<file path="src/rtl/mem_arbiter.sv">
// Two-port (instruction / data) arbiter in front of a single-ported RAM.
// One-cycle arbitration latency, data priority with forced alternation, sticky error on RAM ERROR or timeout.
module mem_arbiter #(
    parameter int unsigned TIMEOUT = 64
) (
    input  logic        CLK,
    input  logic        RST,

    input  logic        iREN,
    input  logic [31:0] iaddr,
    output logic        iwait,
    output logic [31:0] iload,

    input  logic        dREN,
    input  logic        dWEN,
    input  logic [31:0] daddr,
    input  logic [31:0] dstore,
    output logic        dwait,
    output logic [31:0] dload,

    output logic        ramREN,
    output logic        ramWEN,
    output logic [31:0] ramaddr,
    output logic [31:0] ramstore,
    input  logic [31:0] ramload,
    input  logic [1:0]  ramstate,

    output logic        err,

    output logic [1:0]  dbg_state,
    output logic        dbg_last_d
);

    // Handshake: a requester holds its enable(s) and address until it sees its
    // wait low for one cycle; that cycle carries the read data. Dropping the
    // enables before then cancels the request without a wait pulse.

    typedef enum logic [1:0] {
        IDLE   = 2'd0,
        IGRANT = 2'd1,
        DGRANT = 2'd2
    } state_t;

    localparam logic [1:0] RAM_ACCESS = 2'd2;
    localparam logic [1:0] RAM_ERROR  = 2'd3;
    localparam logic [7:0] TMO_LAST   = 8'(TIMEOUT - 1);

    state_t     state;
    logic       last_d;
    logic [7:0] tmo_cnt;

    logic d_req;
    logic granted_active;
    logic access;

    assign d_req = dREN | dWEN;

    always_comb begin
        granted_active = 1'b0;
        case (state)
            IGRANT:  granted_active = iREN;
            DGRANT:  granted_active = d_req;
            default: granted_active = 1'b0;
        endcase
    end

    assign access = granted_active && (ramstate == RAM_ACCESS);

    // RAM side and wait outputs decode from the registered state only.
    always_comb begin
        ramREN   = 1'b0;
        ramWEN   = 1'b0;
        ramaddr  = 32'h0;
        ramstore = 32'h0;
        iwait    = 1'b1;
        dwait    = 1'b1;
        case (state)
            IGRANT: begin
                ramREN  = iREN;
                ramaddr = iaddr;
                iwait   = ~access;
            end
            DGRANT: begin
                ramWEN   = dWEN;
                ramREN   = dREN & ~dWEN;
                ramaddr  = daddr;
                ramstore = dstore;
                dwait    = ~access;
            end
            default: ;
        endcase
    end

    assign iload = ramload;
    assign dload = ramload;

    always_ff @(posedge CLK) begin
        if (RST) begin
            state   <= IDLE;
            last_d  <= 1'b0;
            tmo_cnt <= 8'h0;
            err     <= 1'b0;
        end else begin
            case (state)
                IDLE: begin
                    tmo_cnt <= 8'h0;
                    if (d_req && !(last_d && iREN)) state <= DGRANT;
                    else if (iREN)                 state <= IGRANT;
                end
                IGRANT, DGRANT: begin
                    if (!granted_active) begin
                        state <= IDLE;
                    end else if (ramstate == RAM_ACCESS) begin
                        state  <= IDLE;
                        last_d <= (state == DGRANT);
                    end else if (ramstate == RAM_ERROR || tmo_cnt == TMO_LAST) begin
                        // Abort; last_d is left alone so the same requester retries.
                        err   <= 1'b1;
                        state <= IDLE;
                    end else begin
                        tmo_cnt <= tmo_cnt + 8'd1;
                    end
                end
                default: state <= IDLE;
            endcase
        end
    end

    assign dbg_state  = state;
    assign dbg_last_d = last_d;

endmodule

</file>
<file path="config.mk">
export PLATFORM = ihp-sg13g2
export DESIGN_NAME = mem_arbiter
export DESIGN_NICKNAME = d
export VERILOG_FILES = /design/src/rtl/mem_arbiter.sv
export SDC_FILE = /design/constraint.sdc
export NUM_CORES = 1
export LEC_CHECK = 0
export BUFFER_PORTS_ARGS = -buffer_cell sg13g2_buf_2
export CORE_ASPECT_RATIO = 1.1
export CORE_UTILIZATION = 32
export DETAILED_ROUTE_END_ITERATION = 12
export GPL_ROUTABILITY_DRIVEN = 0
export PLACE_DENSITY = 0.83
export SETUP_SLACK_MARGIN = 0.05
export SLEW_MARGIN = 20
export SYNTH_ARGS = -nofsm -noshare
export SYNTH_HDL_FRONTEND = slang
export SYNTH_SLANG_ARGS = --single-unit
</file>
<file path="constraint.sdc">
create_clock -name CLK -period 1.6 [get_ports CLK]
set_input_delay 0.48 -clock CLK [delete_from_list [all_inputs] [get_ports CLK]]
set_output_delay 0.48 -clock CLK [all_outputs]
set_load 0.02 [all_outputs]
</file>
==> summary.txt, run 1 <==
Run status
  • Outcome: finished clean

Critical path
  • CP Max Fanout: 3
  • Slowest CP cell: nand3_1
  • Setup crit end kind: output port
  • Worst path cell trace: buf_2, nand3b_1, o21ai_1, nand3_1, buf_2
  • Max incr delay on CP: between 0.1 and 0.15 ns
  • Crit start category: primary input
  • WP data arrival: approximately 1.0 ns
  • Most frequent CP cell: buf_2
  • WP data required: roughly 1.1 ns
  • CP Class: in2out

Die
  • # Taps: 0
  • Die W: roughly 120 um
  • IO Count: around 270
  • Initial Util: around 33%
  • Row count: 25
  • Die ar.: approximately 16,000 um2
  • Die height: 131.9 um
  • Core box area: between 8000 and 9000 um2

STA
  • Setup TNS: 0 ns
  • Worst-Margin Slew: roughly 0.26 ns
  • Max-fanout violation count: 0
  • RSZ-0062 raised after global routing: yes
  • Final number of hold-violating endpoints: 0
  • Final slew viol count: 0
  • F_max: 665.6 MHz
  • Final Cycle Share: 93.90%
  • Slew HR: between 80 and 90%
  • Hold Slack: 0.2869 ns
  • Clock skew: around 0.0065 ns
  • Minimum clock period: roughly 1.5 ns
  • # setup viols final: 0

Clock network
  • CTS tree: built
  • Sink Count: 12
  • CTS Root Cell: buf_4
  • Worst-path clk slew: around 0.050 ns
  • TritonCTS Buffers: 3
  • CTS Buffer Depth: 2
  • H-tree depth: 1
  • Clock Latency Late Sink: around 0.17 ns

Global route
  • GRT Total Usage: under 10%
  • Initial antenna violation count: 0
  • GRT overflow: 0
  • First-pass GRT wire length: between 10,000 and 15,000 um
  • Largest net degree at the start of global routing: 9
  • Vias in the first global route: 1,939

Cells and area
  • Final Instance Area: between 4000 and 5000 um2
  • Final core utilization: about half
  • Fillers: between 500 and 600
  • ANT cells: 0
  • NumNets Final: ~540
  • Share of cells above drive strength 1: 49.25%
  • Area Overhead vs Synth: 50.53%

Drt
  • DR DRC count: 0
  • Routed Wire Length: around 10,000 um
  • Vias post-DR: roughly 2,100
  • Routed WL per cell: around 26 um
  • Routed Antenna Nets: 0
  • Via density: approximately 5.2
  • TritonRoute pass-1 iters: 4
  • First DRT Iteration DRCs: 134

Logic synthesis
  • Synth Warn #: 1
  • Post-synth top area share: 21.52%
  • Predominant post-synthesis flop cell: dfrbpq_1
  • Syn Area/Cell: 10.35 um2
  • Post-Syn Instances: ~260
  • Post-Syn Area: between 2000 and 3000 um2
  • Flops & latches, synth: 12
  • Largest area contributor in the synthesized netlist: dfrbpq_1
  • Sequential area share after synthesis: a little over a fifth
  • Most frequent cell after synthesis: buf_1
  • Cell variety after synth: 27
  • Synth top area cells: dfrbpq_1, buf_1, a22oi_1
  • List of most frequent post-synthesis cells: buf_1, inv_1, and2_1, a22oi_1, dfrbpq_1

Placed design
  • Area after DPL: 4001 um2
  • Buffers on Ports: between 150 and 200
  • Dpl hpwl: roughly 9300 um

Pwr
  • Pwr/cell area: around 230 nW/um2
  • Worst IR Drop VDD: ~2.9 mV
  • Total power: 960.8 uW
  • Pleak: about 0.29 uW

Hold path
  • Worst Hold Class: reg2reg

Run
  • MaxCap Viol Count: 0
==> repair_timing <==
action | 4_1_cts | 5_1_grt
setup buffers | 0 | 4
pin swaps | 0 | 2
hold buffers | 0 | 0
gates resized for setup | 7 | 7
setup endpoints to repair | 37 | 43
==> where the power goes <==
part	total (uW)	internal, uW	switching (uW)
Combinational	414	200	214
Sequential	414	412	2.59
Clock	132	69.0	63.2
==> registers in the layout, indices dropped and copies added (netlist names) <==
register / flops
tmo_cnt: 8
err: 1
dbg_last_d: 1
dbg_state: 2
==> metal layers <==
layer | wire length (um) | GRT usage, %
Metal5 | 0 | 0
Metal4 | 496 | 0.6979
Metal3 | 4359 | 11.94
Metal2 | 5463 | 21.02
==> cells in the final DEF (no fill, tap or decap), types with 2 or more instances in the layout <==
cell type,Yosys,layout
buf_2,0,182
inv_1,36,36
and2_1,35,35
a22oi_1,32,32
buf_1,76,13
tiehi,1,12
nor2_1,11,11
dfrbpq_1,12,10
nand2_1,9,9
o21ai_1,7,7
nand3_1,6,6
a21oi_1,6,6
buf_4,1,6
nand2b_1,5,5
nand4_1,5,5
or4_1,3,3
nor2b_2,0,2
or2_1,2,2
nor2b_1,4,2
or3_1,2,2
a21oi_2,2,2
mux2_1,2,2
dfrbpq_2,0,2
buf_8,1,2
==> per-stage QoR <==
step	std cells	worst slack [ns]
2_1_floorplan	275	0.1286
3_3_place_gp	393	0.1141
3_5_place_dp	393	0.06757
4_1_cts	396	0.03915
5_1_grt	400	0.04996
6_report	400	0.09758
==> cell families after synthesis <==
group           after synthesis  synth area share, %
other cells                   1               0.2657
compound gates               48                18.62
flops                        12                21.52
mux                           2                1.329
buf+inv                     114                28.76
xor+xnor                      1               0.5314
simple gates                 86                28.96
==> layout make-up <==
cell class	instances	area [um2]	area share (%)
inverter	36	196.0	4.764
tie	12	87.09	2.117
clock buffer	3	43.55	1.059
timing repair buffer	200	1836	44.64
multi-input combinational	137	1359	33.04
sequential	12	591.5	14.38
==> worst max-delay path: cells and delay by family <==
family,cells,cell delay [ns]
buffers and inverters,2,0.20
AND/OR/NAND/NOR,2,0.25
AO/OA/AOI/OAI,1,0.09
==> worst paths after layout <==
path                                                 from                 endpoint  slack (ns)  cells past startpoint
worst max-delay path                                 iREN                    dwait         0.1                      5
worst min-delay path                     err$_SDFFE_PP0P_         err$_SDFFE_PP0P_        0.29                      2
worst max register to register  dbg_state[1]$_SDFFE_PP0P_  tmo_cnt[6]$_SDFFE_PP0P_        0.32                      8
worst min register to register           err$_SDFFE_PP0P_         err$_SDFFE_PP0P_        0.29                      2
(Power assumes the default switching activity.)
==> run 2, diff against run 1 <==
--- a/config.mk
+++ b/config.mk
@@ -6,8 +6,8 @@
 export NUM_CORES = 1
 export LEC_CHECK = 0
 export BUFFER_PORTS_ARGS = -buffer_cell sg13g2_buf_2
-export CORE_ASPECT_RATIO = 1.1
 export CORE_UTILIZATION = 32
+export CTS_BUF_LIST = sg13g2_buf_4
 export DETAILED_ROUTE_END_ITERATION = 12
 export GPL_ROUTABILITY_DRIVEN = 0
 export PLACE_DENSITY = 0.83
==> constraint.sdc (replaced) <==
create_clock -name CLK -period 1.7 [get_ports CLK]
set_input_delay 0.51 -clock CLK [delete_from_list [all_inputs] [get_ports CLK]]
set_output_delay 0.51 -clock CLK [all_outputs]
set_load 0.02 [all_outputs]
==> run 2 against run 1 <==
Combinational power down 7.2%. Worst hold slack worse by 0.0010 ns. Worst setup slack better by 0.035 ns. Die area about the same. Clock skew down 0.0059 ns. Flip-flop and latch count unchanged. Sequential power down 5.8%. Non-clock buffer count down 4. Register-to-register slack better by 0.05 ns. Design area down 1.5%. First-iteration DRC count up 19%. Critical path depth unchanged. Critical path type unchanged. Largest cell class unchanged.
==> summary.txt, run 2 (synthesis gave the netlist of run 1 again) <==
Cells and area
  • Largest reg by FF count: tmo_cnt
  • ANT cells: 0 (unchanged)
  • Share of cells above drive strength 1: 48.48% (-0.77 points)
  • NumNets Final: 533 (-0.74%)
  • Most common cell after layout, fill and taps aside: buf_2
  • Non-Filler Instances: 396 (-1.0%)
  • Max reg flops: 8 (unchanged)
  • Most frequent cells in the layout: buf_2, inv_1, and2_1
  • Area Overhead vs Synth: 48.34%

Pwr
  • Pwr/cell area: 221.3 nW/um2 (-5.2%)
  • Pleak: 0.2927 uW (+1.6%)
  • Worst IR Drop VDD: 2.406 mV (-17%)

Placed design
  • Placed cells: 393 (unchanged)
  • Buffers on Ports: 174 (unchanged)
  • Dpl hpwl: 9318 um (+0.42%)

Clock network
  • TritonCTS Buffers: 3 (unchanged)
  • CTS tree: built
  • Sink Count: 12 (unchanged)
  • CTS Root Cell: buf_4
  • Postcts setup bufs: 0 (unchanged)
  • Clock Latency Late Sink: 0.17 ns (about the same)
  • CTS Buffer Depth: 2 (unchanged)
  • # hold bufs at CTS: 0 (unchanged)
  • Worst-path clk slew: 0.04 ns (about the same)
  • H-tree depth: 1 (unchanged)

Die
  • # Taps: 0 (unchanged)
  • Initial Util: 32.85% (-0.065 points)
  • Die W: 127.4 um (+3.5%)
  • Row count: 24 (-4.0%)
  • Die ar.: 16,230 um2 (about the same)
  • Die height: 127.4 um (-3.4%)
  • IO Count: 271 (unchanged)
  • Core box area: 8317 um2 (+0.20%)

STA
  • Slew HR: 90.45% (+0.72 points)
  • Hold Slack: 0.2859 ns (-0.001000 ns)
  • Max-fanout violation count: 0 (unchanged)
  • # setup viols final: 0 (unchanged)
  • F_max: between 600 and 700 MHz
  • Clock skew: 0.0006293 ns (-0.005865 ns)
  • Worst-Margin Slew: 0.2394 ns (-0.01803 ns)
  • RSZ-0062 raised after global routing: no
  • Setup TNS: 0 ns (unchanged)
  • Final number of hold-violating endpoints: 0 (unchanged)
  • Final Cycle Share: roughly 92%
  • Minimum clock period: approximately 1.6 ns
  • Final slew viol count: 0 (unchanged)

Critical path
  • WP data required: 1.19 ns (+0.07 ns)
  • Setup crit start: ramstate[1]
  • Crit start category: primary input
  • Setup crit end kind: output port
  • Worst path cell trace: buf_2, inv_1, nor2_1, nand3_1, buf_2
  • Critical path buffer and inverter count: 3 (+1)
  • Cell family with most CP delay: buffers and inverters
  • Most frequent CP cell: buf_2
  • Worst R2R Start: dbg_state[1]$_SDFFE_PP0P_
  • CP Max Fanout: 5 (+2)
  • Max incr delay on CP: 0.14 ns (about the same)
  • Flop2flop setup slack: 0.37 ns (+0.05 ns)
  • WP data arrival: 1.06 ns (+0.04 ns)
  • CP Class: in2out
  • Slowest CP cell: nand3_1

Drt
  • Routed WL per cell: 26.45 um (+2.5%)
  • DR DRC count: 0 (unchanged)
  • TritonRoute pass-1 iters: 4 (unchanged)
  • Routed Wire Length: 10,470 um (+1.5%)
  • Via density: 5.189 (+0.13%)
  • Vias post-DR: 2,055 (-0.87%)
  • First DRT Iteration DRCs: 159 (+19%)
  • Routed Antenna Nets: 0 (unchanged)

Hold path
  • Hold Path Origin: err$_SDFFE_PP0P_
  • Worst Hold Class: reg2reg

Global route
  • Largest net degree at the start of global routing: 9 (unchanged)
  • Vias in the first global route: 1,948 (+0.46%)
  • First-pass GRT wire length: 14,420 um (-2.2%)
  • GRT Total Usage: 8.061% (-0.026 points)
  • GRT overflow: 0 (unchanged)
  • Initial antenna violation count: 0 (unchanged)

Run
  • MaxCap Viol Count: 0 (unchanged)

Run status
  • Outcome: finished clean
run 2: cell count changes in the layout (fill, tap and decap cells not counted), sizes merged:
cell	change
buf	-4
run 2: area by class of cell:
| type | count | area [um2] |
|---|---|---|
| clock buffer | 3 | 43.55 |
| multi-input combinational | 137 | 1355 |
| fill | 527 | 4264 |
| tie | 12 | 87.09 |
| sequential | 12 | 587.9 |
| timing repair buffer | 196 | 1784 |
| inverter | 36 | 196.0 |
run 2: final timing paths:
check / end / cells after the start
worst max register to register: tmo_cnt[7]$_SDFFE_PP0P_ / 8
worst max-delay path: dwait / 5
worst min-delay path: err$_SDFFE_PP0P_ / 2
worst min register to register: err$_SDFFE_PP0P_ / 2
run 2: worst register-to-register path: stages, from the launching register on:
cell and delay [ns]:
dfrbpq_1 0.21, buf_1 0.12, nand3b_1 0.17, o21ai_1 0.08
buf_1 0.16, nand3_1 0.10, buf_2 0.14, or3_1 0.17
a21oi_2 0.06
run 2: metal layers:
layer | GRT usage, % | wire length (um)
Metal2 | 21.22 | 5768
Metal3 | 11.55 | 4368
Metal4 | 0.7683 | 337
Metal5 | 0 | 0
run 2: where the power goes:
group | switching [uW] | total, uW | internal [uW]
combinational | 201 | 384 | 182
clock | 58.8 | 124 | 64.9
sequential | 2.84 | 390 | 387
total | 263 | 897 | 634
run 2: through the flow:
| step | utilization, % | power [uW] | area (um2) | setup WS [ns] |
|---|---|---|---|---|
| after floorplan | - | 652.5 | 2812 | 0.1686 |
| after global placement | 47.97 | 765.6 | 3990 | 0.1625 |
| after detailed placement | 47.97 | 771.3 | 3990 | 0.1407 |
| after CTS | 48.54 | 897.5 | 4037 | 0.05207 |
| after global routing | 48.73 | 940.8 | 4053 | 0.05250 |
| final | 48.73 | 897.2 | 4053 | 0.1329 |
run 2: what timing repair did:
item	in CTS	in global routing
endpoints found under the hold margin	0	0
cloned	0	0
gates resized for setup	2	6
pin swaps	0	0
endpoints found under the setup margin	10	38
==> run 3, diff against run 2 <==
--- a/config.mk
+++ b/config.mk
@@ -6,11 +6,12 @@
 export NUM_CORES = 1
 export LEC_CHECK = 0
 export BUFFER_PORTS_ARGS = -buffer_cell sg13g2_buf_2
-export CORE_UTILIZATION = 32
+export CORE_UTILIZATION = 35
 export CTS_BUF_LIST = sg13g2_buf_4
+export CTS_CLUSTER_SIZE = 6
 export DETAILED_ROUTE_END_ITERATION = 12
 export GPL_ROUTABILITY_DRIVEN = 0
-export PLACE_DENSITY = 0.83
+export PLACE_DENSITY = 0.9
 export SETUP_SLACK_MARGIN = 0.05
 export SLEW_MARGIN = 20
 export SYNTH_ARGS = -nofsm -noshare
==> constraint.sdc (replaced) <==
create_clock -name CLK -period 1.9 [get_ports CLK]
set_input_delay 0.57 -clock CLK [delete_from_list [all_inputs] [get_ports CLK]]
set_output_delay 0.57 -clock CLK [all_outputs]
set_load 0.02 [all_outputs]
==> run 3 against run 2 <==
Register-to-register slack improved by 0.09 ns. First-iteration DRC count decreased by 21%. Via count increased by 4.6%. Cell count increased by 0.25%. Combinational power decreased by 11%. Worst setup slack improved by 0.071 ns. Sequential power decreased by 11%. Routed wire length decreased by 0.30%. Die area decreased by 6.3%. Critical path type unchanged.
==> summary.txt, run 3 (synthesis gave the netlist of run 1 again) <==
Run status
  • Outcome: finished clean

Die
  • Core box area: 7637 um2 (-8.2%)
  • Die height: 123.4 um (-3.2%)
  • Row count: 23 (-4.2%)
  • Initial Util: 35.78% (+2.9 points)
  • # Taps: 0 (unchanged)
  • Die ar.: 15,220 um2 (-6.3%)
  • IO Count: 271 (unchanged)
  • Die W: 123.4 um (-3.2%)

Drt
  • Routed Wire Length: 10,440 um (-0.30%)
  • Wire length on Metal4: 440 um (+31%)
  • Routed WL per cell: 26.30 um (-0.55%)
  • Routed Antenna Nets: 0 (unchanged)
  • DR DRC count: 0 (unchanged)
  • TritonRoute pass-1 iters: 5 (+1)
  • First DRT Iteration DRCs: 126 (-21%)
  • Vias post-DR: 2,150 (+4.6%)
  • Via density: 5.416 (+4.4%)
  • WL Metal3: 4552 um (+4.2%)
  • WL Metal2: 5450 um (-5.5%)

STA
  • Setup TNS: 0 ns (unchanged)
  • Final slew viol count: 0 (unchanged)
  • F_max: 589.6 MHz
  • Final number of hold-violating endpoints: 0 (unchanged)
  • Clock skew: 0.001434 ns (+0.0008043 ns)
  • Hold Slack: 0.2848 ns (-0.001132 ns)
  • Minimum clock period: approximately 1.7 ns
  • Slew HR: 91.46% (+1.0 points)
  • Final Cycle Share: 89.26%
  • Worst-Margin Slew: 0.2140 ns (-0.02541 ns)
  • RSZ-0062 raised after global routing: no
  • Max-fanout violation count: 0 (unchanged)
  • # setup viols final: 0 (unchanged)

Pwr
  • Pwr/cell area: 198.0 nW/um2 (-11%)
  • Worst IR Drop VDD: 1.764 mV (-27%)
  • Pleak: 0.2507 uW (-14%)

Hold path
  • Worst Hold Class: reg2reg

Cells and area
  • NumNets Final: 534 (+0.19%)
  • Max reg flops: 8 (unchanged)
  • Area Overhead vs Synth: 47.74%
  • Largest reg by FF count: tmo_cnt
  • Fillers: 464 (-12%)
  • Final core utilization: 52.86% (+4.1 points)
  • ANT cells: 0 (unchanged)
  • Most frequent cells in the layout: buf_2, inv_1, and2_1
  • Most common cell after layout, fill and taps aside: buf_2
  • Share of cells above drive strength 1: 46.35% (-2.1 points)
  • Non-Filler Instances: 397 (+0.25%)

Clock network
  • CTS tree: built
  • Sink Count: 12 (unchanged)
  • CTS Root Cell: buf_4
  • TritonCTS Buffers: 3 (unchanged)
  • CTS Buffer Depth: 2 (unchanged)
  • H-tree depth: 1 (unchanged)
  • Worst-path clk slew: 0.04 ns (about the same)
  • Postcts setup bufs: 0 (unchanged)
  • Clock Latency Late Sink: 0.17 ns (about the same)

Critical path
  • CP Max Fanout: 3 (-2)
  • WP data arrival: 1.13 ns (+0.07 ns)
  • CP Class: in2out
  • Crit start category: primary input
  • Flop2flop setup slack: 0.46 ns (+0.09 ns)
  • WP data required: 1.33 ns (+0.14 ns)
  • Setup crit end kind: output port

Placed design
  • Dpl hpwl: 9437 um (+1.3%)
  • Buffers on Ports: 174 (unchanged)
  • Placed cells: 394 (+0.25%)

Global route
  • Vias in the first global route: 1,994 (+2.4%)
  • GRT overflow: 0 (unchanged)
  • Largest net degree at the start of global routing: 9 (unchanged)
  • GRT Total Usage: 8.755% (+0.69 points)
  • Initial antenna violation count: 0 (unchanged)
  • First-pass GRT wire length: 14,910 um (+3.4%)

Run
  • MaxCap Viol Count: 0 (unchanged)
-- run 3: changes by cell type in the layout (fill, tap and decap cells not counted), sizes merged --
cell and change:
buf +1
-- run 3: routing by layer --
layer	vias up	share of wire, %	global-route usage [%]
Metal1	1057	-	-
Metal2	988	52	21.83
Metal3	105	44	13.77
Metal4	0	4.2	0.5234
Metal5	-	0	0
-- run 3: power breakdown --
part | internal, uW | switching [uW] | total (uW)
clock network | 58.1 | 53.1 | 111
registers | 346 | 1.56 | 348
logic | 160 | 181 | 340
-- run 3: layout make-up --
type	count	area, um2	share of cell area, %
multi-input combinational	137	1359	33.66
sequential	12	587.9	14.56
clock buffer	3	43.55	1.079
inverter	36	196.0	4.854
tie	12	87.09	2.157
timing repair buffer	197	1764	43.69
-- run 3: through the flow --
step                setup WS [ns]  cell area, um2  power [uW]
floorplan                  0.2486            2812       583.8
global placement           0.2155            3986       684.5
detailed placement         0.2048            3986       690.4
CTS                        0.1009            4030       804.2
global route              0.08202            4037       840.8
finish                     0.2040            4037       799.4
-- run 3: worst paths after layout --
path,start,end,depth (start not counted)
max,iREN,dwait,5
min,err$_SDFFE_PP0P_,err$_SDFFE_PP0P_,2
max reg2reg,dbg_state[0]$_SDFFE_PP0P_,tmo_cnt[7]$_SDFFE_PP0P_,8
min reg2reg,err$_SDFFE_PP0P_,err$_SDFFE_PP0P_,2
-- run 3: worst max-delay path: stages --
cell and delay (ns):
buf_2 0.06, nand3b_1 0.15, o21ai_1 0.09, nand3_1 0.12, buf_2 0.13
-- run 3: repair_timing --
| item | 4_1_cts | 5_1_grt |
|---|---|---|
| setup endpoints to repair | 0 | 31 |
| hold endpoints to repair | 0 | 0 |
| hold buffers | 0 | 0 |
| gates resized for setup | 0 | 2 |
